===== src/rtl/vex_ibus_responder.sv =====
// iBus responder: in-order pending FIFO, answers no earlier than 1 cycle after accept.
// Backpressure: cmd_ready drops when full or randomly stalled; FAIR caps both stalls at MAX_STALL.
module vex_ibus_responder #(
  parameter int DEPTH     = 4,
  parameter int MAX_STALL = 3,
  parameter int FAIR      = 1
) (
  input  logic                       clock,
  input  logic                       resetn,
  input  logic                       cmd_valid,
  input  logic [31:0]                cmd_pc,
  output logic                       cmd_ready,
  output logic                       rsp_valid,
  output logic [31:0]                rsp_inst,
  output logic [31:0]                rsp_pc,
  input  logic                       rand_cmd_ready,
  input  logic                       rand_rsp_valid,
  input  logic [31:0]                rand_inst,
  output logic [$clog2(DEPTH+1)-1:0] pending,
  output logic                       protocol_err
);

  localparam int PW = $clog2(DEPTH);
  localparam int CW = $clog2(DEPTH + 1);
  localparam int SW = $clog2(MAX_STALL + 1);

  logic [31:0]   fifoMem [DEPTH];
  logic [PW-1:0] wrPtr;
  logic [PW-1:0] rdPtr;
  logic [SW-1:0] cmdStall;
  logic [SW-1:0] rspStall;
  logic          stalledQ;
  logic [31:0]   pcQ;

  logic full;
  logic empty;
  logic cmdForce;
  logic rspForce;
  logic push;
  logic pop;

  assign full     = (pending == CW'(DEPTH));
  assign empty    = (pending == '0);
  assign cmdForce = (FAIR != 0) && (cmdStall == SW'(MAX_STALL));
  assign rspForce = (FAIR != 0) && (rspStall == SW'(MAX_STALL));

  assign cmd_ready = !full && (rand_cmd_ready || cmdForce);
  assign rsp_valid = !empty && (rand_rsp_valid || rspForce);
  assign rsp_inst  = rand_inst;
  assign rsp_pc    = fifoMem[rdPtr];

  assign push = cmd_valid && cmd_ready;
  assign pop  = rsp_valid;

  // Storage carries no reset; only entries below pending are ever observed.
  always_ff @(posedge clock) begin
    if (push) begin
      fifoMem[wrPtr] <= cmd_pc;
    end
  end

  always_ff @(posedge clock or negedge resetn) begin
    if (!resetn) begin
      wrPtr        <= '0;
      rdPtr        <= '0;
      pending      <= '0;
      cmdStall     <= '0;
      rspStall     <= '0;
      stalledQ     <= 1'b0;
      pcQ          <= '0;
      protocol_err <= 1'b0;
    end else begin
      if (push) begin
        wrPtr <= wrPtr + PW'(1);
      end
      if (pop) begin
        rdPtr <= rdPtr + PW'(1);
      end

      case ({push, pop})
        2'b10:   pending <= pending + CW'(1);
        2'b01:   pending <= pending - CW'(1);
        default: pending <= pending;
      endcase

      if (cmd_valid && !cmd_ready) begin
        if (cmdStall != SW'(MAX_STALL)) begin
          cmdStall <= cmdStall + SW'(1);
        end
      end else begin
        cmdStall <= '0;
      end

      if (!empty && !rsp_valid) begin
        if (rspStall != SW'(MAX_STALL)) begin
          rspStall <= rspStall + SW'(1);
        end
      end else begin
        rspStall <= '0;
      end

      // A stalled command must stay valid with the same pc until accepted.
      stalledQ <= cmd_valid && !cmd_ready;
      pcQ      <= cmd_pc;
      if (stalledQ && (!cmd_valid || (cmd_pc != pcQ))) begin
        protocol_err <= 1'b1;
      end
    end
  end

endmodule


===== config.mk =====
export PLATFORM = ihp-sg13g2
export DESIGN_NAME = vex_ibus_responder
export DESIGN_NICKNAME = d
export VERILOG_FILES = /design/src/rtl/vex_ibus_responder.sv
export SDC_FILE = /design/constraint.sdc
export NUM_CORES = 1
export LEC_CHECK = 0
export ABC_AREA = 1
export BUFFER_PORTS_ARGS = -buffer_cell sg13g2_buf_2
export CAP_MARGIN = 20
export CORE_MARGIN = 25
export CORE_UTILIZATION = 50
export CTS_BUF_LIST = sg13g2_buf_8
export DETAILED_ROUTE_END_ITERATION = 16
export PLACE_DENSITY = 0.74
export SETUP_SLACK_MARGIN = 0.2
export SYNTH_ARGS = -nofsm -noshare
export SYNTH_HDL_FRONTEND = slang
export SYNTH_SLANG_ARGS = --single-unit

===== constraint.sdc =====
create_clock -name clock -period 1.85 [get_ports clock]
set_clock_uncertainty 0.1 [all_clocks]
set_input_delay 0.0925 -clock clock [delete_from_list [all_inputs] [get_ports clock]]
set_output_delay 0.0925 -clock clock [all_outputs]
set_load 0.01 [all_outputs]

==> results of run 1 <==
## worst paths after layout
path | startpoint | end | cells past startpoint
max | rdPtr[0] | rsp_pc[17] | 6
min | rand_cmd_ready | wrPtr[0] | 4
max reg2reg | pending[0] | fifoMem[2][12] | 8
min reg2reg | rspStall[0] | rspStall[0] | 1
max in group asynchronous | resetn | pcQ[5] | 4
min in group asynchronous | resetn | pcQ[26] | 2
## where the power goes
part	switching [mW]	internal (mW)
Clock	1.13	1.96
Sequential	0.515	7.01
Combinational	1.93	1.31
## flip-flops by register name, indices dropped and copies added (netlist names)
register      flops
pcQ              32
fifoMem         128
rspStall          2
stalledQ          1
cmdStall          2
protocol_err      1
pending           3
wrPtr             2
rdPtr             2
## tightest hold or removal path, stage by stage
cell     delay [ns]
buf_2          0.06
a21o_2         0.10
nand3_1        0.08
xnor2_1        0.07
## per-layer routing
metal | routed length [um] | vias up | track usage
Metal1 | - | 3334 | -
Metal2 | 14500 | 2888 | 0.188
Metal3 | 12800 | 112 | 0.127
Metal4 | 817 | 2 | 0.00244
Metal5 | 4 | - | 0
## cells in the final DEF, fill, tap and decap left out
cell           synthesis  final
a21oi_1               75     75
xor2_1                 3      3
a22oi_1               35     35
a21o_2                 1      1
buf_2                  2     92
xnor2_1               16     16
dlygate4sd3_1          0     36
tiehi                  1    128
dfrbpq_1             173    173
nand2_1              210    210
buf_4                  6      8
a21o_1                 1      1
nand3_1               15     15
buf_1                 52     55
nor2b_1                3      3
nand2_2               11     11
nor2_1                20     20
inv_1                 51     64
mux2_1                 1      1
o21ai_1              130    130
nor2_2                 2      2
nor3_1                 3      3
buf_8                 12     49
nand2b_2               1      1
nand2b_1               4      4
## cells by family after synthesis
| kind of cell | count (synthesis) | synth area share |
|---|---|---|
| XOR/XNOR | 19 | 0.0188 |
| flip-flops | 173 | 0.577 |
| AO/OA/AOI/OAI | 242 | 0.154 |
| buffers and inverters | 135 | 0.108 |
| other | 1 | 0.000494 |
| AND/OR/NAND/NOR | 269 | 0.140 |
| multiplexers | 1 | 0.00124 |
## repair_timing
action | in CTS | in global routing
endpoints found under the setup margin | 5 | 16
hold endpoints to repair | 161 | 0
resized for setup | 2 | 4
hold buffers | 36 | 0
## synthesized netlist by cell type (all sizes together)
cell type,count,area share
nor2,22,0.011
xnor2,16,0.016
nor3,3,0.0019
a21o,2,0.0019
mux2,1,0.0012
nand2,221,0.11
a22oi,35,0.026
tiehi,1,0.00049
nor2b,3,0.0019
a21oi,75,0.046
xor2,3,0.0030
dfrbpq,173,0.58
nand3,15,0.0093
nand2b,5,0.0035
o21ai,130,0.080
inv,51,0.019
buf,84,0.089
## cell type report
cell class / instances / area, um2
clock buffers: 49 / 1160
clock inverters: 13 / 70.8
fillers: 1471 / 11000
inverters: 51 / 278
multi-input cells: 531 / 4610
flip-flops and latches: 173 / 8480
tie cells: 128 / 929
repair buffers: 191 / 1940
## metrics by stage
step | hold WS [ns] | std cells | setup WS [ns] | total power [mW]
2_1_floorplan | 0.0247 | 967 | 0.740 | 9.59
3_3_place_gp | 0.0850 | 1038 | 0.428 | 10.6
3_5_place_dp | 0.0850 | 1038 | 0.370 | 10.8
4_1_cts | 0.0200 | 1136 | 0.208 | 13.9
5_1_grt | 0.0347 | 1136 | 0.147 | 14.6
6_report | 0.0346 | 1136 | 0.294 | 13.9
==> flow_summary.ini, run 1 <==
[timing]
drv_fanout = 1
setup_violations = 0
finalCriticalPeriod_ns = 1.56
final.setup.tns_ns = 0
slew_viol_final = 0
rsz0062_at_grt = true
min_period_over_period = 0.841
fmax_mhz = 643
tightest_slew_ns = 0.339
slew_headroom = 0.865
hold_viol = 0

[route]
drt_iter0_markers = 334
totalWireLength_um = 28100
ant_nets = 0
avgViaCountPerCell = 5.58
dr.pass1.iters = 4
vias = 6336
drc_errors = 0
routedWlPerCell_um = 24.7

[finish]
nNetsFinal = 1194
area_growth_syn_to_layout_pct = 18.9
n_antenna_cell = 0
fin_util = 0.614
drive_gt1_frac = 0.144
design_area_um2 = 17500

[grt]
overflow = 0
grt_pass1_wl_um = 43800
track_usage = 0.0778
grt_pass1_vias = 6640
grt_antenna_before_repair = 0
grt_max_degree = 17

[die]
die_w_um = 221
die_h_um = 221
initial_core_util = 0.517
num_rows = 44
design.core.area_um2 = 28400
n_tap_cell = 0
ios = 139
fp.dieArea_um2 = 49000

[clock_tree]
htreeDepth = 5
cts_sinks = 173
root_buffer = buf_8
ctsLongestPathBuffers = 3
cts_tree = built
postCtsSetupRepairBufs = 0
clk_latency_ns = 0.32
cts_buffers = 49
clk_pin_slew_ns = 0.03

[worst_setup_path]
worstPathArrival_ns = 1.36
crit_path_max_fanout = 8
cp_num_buf_inv = 4
path_cells = buf_1 -> buf_1 -> buf_2 -> a21oi_1 -> a22oi_1 -> buf_2
crit_type = flop to output port
required_ns = 1.66
cp_top_family = buffers and inverters
cp-end-kind = output port
cpPeakStageDelay_ns = 0.19
cp-start-kind = flop
r2r_setup_slack_ns = 0.36
cp_slowest_cell = dfrbpq_1

[synth]
yosysWarnings = 1
ys_ff_latch = 173
netlist_instances = 840
yosysUniqueCellTypes = 25
syn_area_um2 = 14700
syn_avg_cell_area_um2 = 17.5
ys_seq_area_frac = 0.577

[placed_design]
dp_hpwl_um = 21400
postPlaceCellArea_um2 = 15600
io_buffers = 74
gp_congestion = 0.505

[outcome]
violations = fanout limit
status = finished, violations left

[run]
cap_violations = 0

[min_path]
min_path_type = input port to flop

[pwr]
peakVddDrop_mv = 11.6
powerDensity_nw_per_um2 = 793
p_leak_nw = 796
(Power assumes the default switching activity.)
==> inputs of run 2 (changes only) <==
ABC_AREA = 0   (was 1)
clock period = 1.6 ns   (was 1.85 ns; I/O delays follow)
==> flow_summary.ini, run 2 <==
[synth]
yosysTopAreaCellShare = 0.607
synth_xor_area_frac = 0.0426
synth_flop_cell = dfrbpq_1
yosys-top-cells-count = 173 x dfrbpq_1, 128 x mux2_1, 37 x buf_1
yosysWarnings = 1
post-synth-top-count-cell = dfrbpq_1
synth_compound_area_frac = 0.00584
syn_avg_cell_area_um2 = 29.3
syn_area_um2 = 14000
yosys.area_share.simple = 0.0198
ys_ff_latch = 173
yosysUniqueCellTypes = 26
ys_seq_area_frac = 0.607
synthTopCellsByArea = dfrbpq_1 61%, mux2_1 17%, mux4_1 8.7%, buf_16 3.9%, xor2_1 2.8%
netlist_instances = 477
synth_comb_area_leader = multiplexers
synthMuxAreaShare = 0.254
synth.largest_area_cell = dfrbpq_1

[route]
vias = 4370
ant_nets = 0
drt_iter0_markers = 131
avgViaCountPerCell = 5.70
dr.pass1.iters = 4
routedWlPerCell_um = 31.6
totalWireLength_um = 24200
drc_errors = 0

[finish]
final_common_cell = dfrbpq_1
design_area_um2 = 17200
drive_gt1_frac = 0.221
n_antenna_cell = 0
fillers = 1212
final_cells = 766
nNetsFinal = 824
largest_reg_flops = 128
final_cell_mix = 168 x dfrbpq_1, 128 x mux2_1, 128 x tiehi
largestRegisters = fifoMem x128, pcQ x32, pending x3
area_growth_syn_to_layout_pct = 23.2
top_register = fifoMem

[grt]
overflow = 0
use_metal3 = 0.109
grt_max_degree = 17
grt_pass1_wl_um = 36600
busiest_layer = Metal2
grtUsagemetal4 = 0.00101
grt_pass1_vias = 5001
grtUsagemetal2 = 0.168
grt_antenna_before_repair = 0
track_usage = 0.0681

[die]
die_h_um = 217
die_w_um = 217
ios = 139
design.core.area_um2 = 27100
num_rows = 43
n_tap_cell = 0
fp.dieArea_um2 = 47100
initial_core_util = 0.516

[placed_design]
io_buffers = 74
dp.cells = 662
dp_hpwl_um = 17600
gp_congestion = 0.503
postPlaceCellArea_um2 = 15200

[clock_tree]
cts_tree = built
root_buffer = buf_8
clk_pin_slew_ns = 0.03
ctsLongestPathBuffers = 3
cts_sinks = 173
htreeDepth = 5
cts_buffers = 49
clk_latency_ns = 0.30

[worst_setup_path]
crit_path_max_fanout = 8
worstPathArrival_ns = 1.43
cp-end-kind = flop
reg2regPathDepth = 8
cpPeakStageDelay_ns = 0.19
path_cells = nand2_2 -> a221oi_1 -> buf_2 -> nand3_1 -> buf_4 -> buf_8 -> buf_8 -> mux2_1
cp-start-kind = flop
r2r_setup_slack_ns = 0.25
crit_type = flop to flop
cp_slowest_cell = dfrbpq_2
r2r_end = fifoMem[3][0]
r2r-start = cmdStall[0]
crit_top_cell = buf_8
required_ns = 1.68

[timing]
slew_headroom = 0.905
hold_viol = 0
final.setup.tns_ns = 0
tightest_slew_ns = 0.237
min_period_over_period = 0.845
setup_violations = 0
finalCriticalPeriod_ns = 1.35
slew_viol_final = 0
rsz0062_at_grt = false
hold-worst-slack_ns = 0.0600
fmax_mhz = 740
drv_fanout = 1

[pwr]
powerDensity_nw_per_um2 = 972
p_leak_nw = 765
peakVddDrop_mv = 13.0

[run]
cap_violations = 0

[min_path]
min_to = rsp_inst[13]
holdPathStages = 0
hold_start = rand_inst[13]
min_path_type = input port to output port

[outcome]
status = finished, violations left
violations = fanout limit
-- run 2: cell count changes after synthesis, moves of 24 or more --
cell and delta:
a21oi_1 -72, a22oi_1 -33, inv_1 -43, mux2_1 +127, mux4_1 +32, nand2_1 -207, o21ai_1 -128, xor2_1 +24
-- run 2: timing repair --
item                                    in CTS  in global routing
endpoints found under the setup margin     110                121
setup buffers                                4                  3
hold buffers                                35                  0
pin swaps                                    1                  3
resized for setup                            4                 22
hold endpoints to repair                   172                  0
-- run 2: worst max path at each step --
stage                            from        endpoint  slack (ns)  depth (start not counted)
after floorplan            pending[0]  fifoMem[2][10]        0.33                          8
after global placement    cmdStall[0]  fifoMem[1][18]        0.17                          7
after detailed placement  cmdStall[0]   fifoMem[1][6]        0.16                          7
after CTS                 cmdStall[0]   fifoMem[1][6]        0.21                          7
after global routing      cmdStall[0]  fifoMem[3][24]        0.16                          8
final                     cmdStall[0]   fifoMem[3][0]        0.25                          8
-- run 2: final cells by class --
cell class,count,area (um2),area share
Clock buffer,49,1160,0.0672
Clock inverter,13,70.8,0.00412
Inverter,8,43.5,0.00253
Multi-Input combinational cell,237,4550,0.264
Sequential cell,173,8480,0.494
Tie cell,128,929,0.0540
Timing Repair Buffer,158,1960,0.114
-- run 2: cell families (layout without fill, tap and decap cells) --
kind of cell	count (synthesis)	after routing
muxes	160	160
DFF	173	173
other	1	128
AOI/OAI and AO/OA	8	8
buffers and inverters	66	228
xor gates and xnor gates	41	41
and+or+nand+nor	28	28
-- run 2: metal layers --
metal	wire, um	part of all wire	vias up
Metal1	-	-	2294
Metal2	13600	0.56	2039
Metal3	10400	0.43	37
Metal4	199	0.0082	0
Metal5	0	0	-
-- run 2: metrics by stage --
step	utilization	total power, mW	setup WS (ns)
floorplan	-	11.7	0.327
global placement	0.560	13.0	0.169
detailed placement	0.560	13.1	0.163
CTS	0.629	16.8	0.207
global route	0.635	17.4	0.163
finish	0.635	16.7	0.248
-- run 2: worst max-delay path: cells and delay by family (launching register included) --
| family | cells | cell delay (ns) |
|---|---|---|
| AOI/OAI and AO/OA | 1 | 0.18 |
| and+or+nand+nor | 2 | 0.16 |
| muxes | 1 | 0.14 |
| buffers and inverters | 4 | 0.46 |
| DFF | 1 | 0.19 |
-- run 2: report_power, final --
part | switching (mW) | total (mW) | internal (mW)
combinational | 1.61 | 4.31 | 2.71
clock | 1.27 | 3.53 | 2.26
sequential | 0.644 | 8.87 | 8.22
total | 3.52 | 16.7 | 13.2
==> inputs of run 3 (changes only) <==
clock period = 1.3 ns   (was 1.6 ns; I/O delays follow)
==> flow_summary.ini, run 3 (synthesis gave the netlist of run 2 again) <==
[outcome]
violations = fanout limit, setup timing
status = finished, violations left

[route]
ant_nets = 0
vias = 4571
routedWlPerCell_um = 31.6
avgViaCountPerCell = 5.69
totalWireLength_um = 25400
drc_errors = 0
dr.pass1.iters = 4
drt_iter0_markers = 174

[pwr]
finalPower_mw = 21.2
p_leak_nw = 728
peakVddDrop_mv = 11.3
powerDensity_nw_per_um2 = 1160

[finish]
final_cell_mix = 168 x dfrbpq_1, 128 x mux2_1, 128 x tiehi
top_register = fifoMem
largestRegisters = fifoMem x128, pcQ x32, pending x3
largest_reg_flops = 128
area_growth_syn_to_layout_pct = 31.2
multiInputGateArea_um2 = 4580
final_common_cell = dfrbpq_1
n_antenna_cell = 0
seqCellArea_um2 = 8480
fillers = 1103
nNetsFinal = 862
drive_gt1_frac = 0.243

[timing]
hold-worst-slack_ns = 0.0300
setup_violations = 48
finalCriticalPeriod_ns = 1.33
tightest_slew_ns = 0.261
drv_fanout = 1
final.setup.tns_ns = -0.524
fmax_mhz = 752
fin_ws_ns = -0.0290
hold_viol = 0
slew_viol_final = 0
min_period_over_period = 1.02
rsz0062_at_grt = true
slew_headroom = 0.896

[worst_setup_path]
crit_type = flop to flop
worstPathArrival_ns = 1.42
required_ns = 1.39
crit_path_max_fanout = 6
cp-end-kind = flop
cp-start-kind = flop

[die]
initial_core_util = 0.516
die_w_um = 217
design.core.area_um2 = 27100
die_h_um = 217
fp.dieArea_um2 = 47100
num_rows = 43
n_tap_cell = 0
ios = 139

[clock_tree]
cts_tree = built
clk_pin_slew_ns = 0.03
ctsLongestPathBuffers = 3
htreeDepth = 5
cts_sinks = 173
root_buffer = buf_8
clk_latency_ns = 0.31
cts_buffers = 49

[grt]
grt_antenna_before_repair = 0
grt_max_degree = 17
track_usage = 0.0717
overflow = 0
grt_pass1_wl_um = 38500
grt_pass1_vias = 5169

[placed_design]
io_buffers = 74
dp_hpwl_um = 17400
gp_congestion = 0.502

[min_path]
min_path_type = input port to output port

[run]
cap_violations = 0
run 3: cell type report:
type,count,area share
repair buffers,196,0.167
clock inverters,13,0.00386
tie cells,128,0.0507
multi-input cells,237,0.250
clock buffers,49,0.0631
flip-flops and latches,173,0.463
inverters,8,0.00248
run 3: timing repair:
item,4_1_cts,5_1_grt
pin swaps,9,13
hold endpoints to repair,164,0
endpoints found under the setup margin,166,171
resized for setup,68,18
setup buffers,20,12
hold buffers,35,0
run 3: routing by layer:
metal | routed length, um | track usage | share of wire | vias to the layer above
Metal5 | 0 | 0 | 0 | -
Metal4 | 317 | 0.000918 | 0.012 | 0
Metal3 | 10400 | 0.107 | 0.41 | 62
Metal2 | 14800 | 0.188 | 0.58 | 2130
Metal1 | - | - | - | 2379
run 3: critical path, cell delays in order (launching register included):
cell and delay, ns:
dfrbpq_2 0.19, nand2_2 0.07, a221oi_1 0.16, buf_2 0.14
nand3_1 0.12, buf_2 0.12, buf_8 0.09, buf_16 0.08
mux2_1 0.13
run 3: power by group:
| part | switching [mW] | total (mW) | internal, mW |
|---|---|---|---|
| clock network | 1.59 | 4.38 | 2.79 |
| registers | 0.801 | 10.9 | 10.1 |
| logic | 2.05 | 5.93 | 3.87 |
| total | 4.44 | 21.2 | 16.8 |
run 3: through the flow:
stage               utilization  worst slack, ns  cell area, um2  std cells
floorplan                     -           0.0531           14900        604
global placement          0.565           -0.145           15300        675
detailed placement        0.565           -0.159           15300        675
CTS                       0.668          0.00841           18100        792
global route              0.676           -0.105           18300        804
finish                    0.676          -0.0290           18300        804
run 3: final timing paths:
check | start | endpoint | slack [ns] | depth (start not counted)
min in group asynchronous | resetn | pcQ[19] | 0.07 | 2
max in group asynchronous | resetn | pcQ[18] | 0.84 | 2
worst min-delay path | rand_inst[1] | rsp_inst[1] | 0.03 | 0
worst min register to register | rspStall[0] | rspStall[0] | 0.19 | 1
worst max-delay path | cmdStall[1] | fifoMem[3][24] | -0.03 | 8
worst max register to register | cmdStall[1] | fifoMem[3][24] | -0.03 | 8
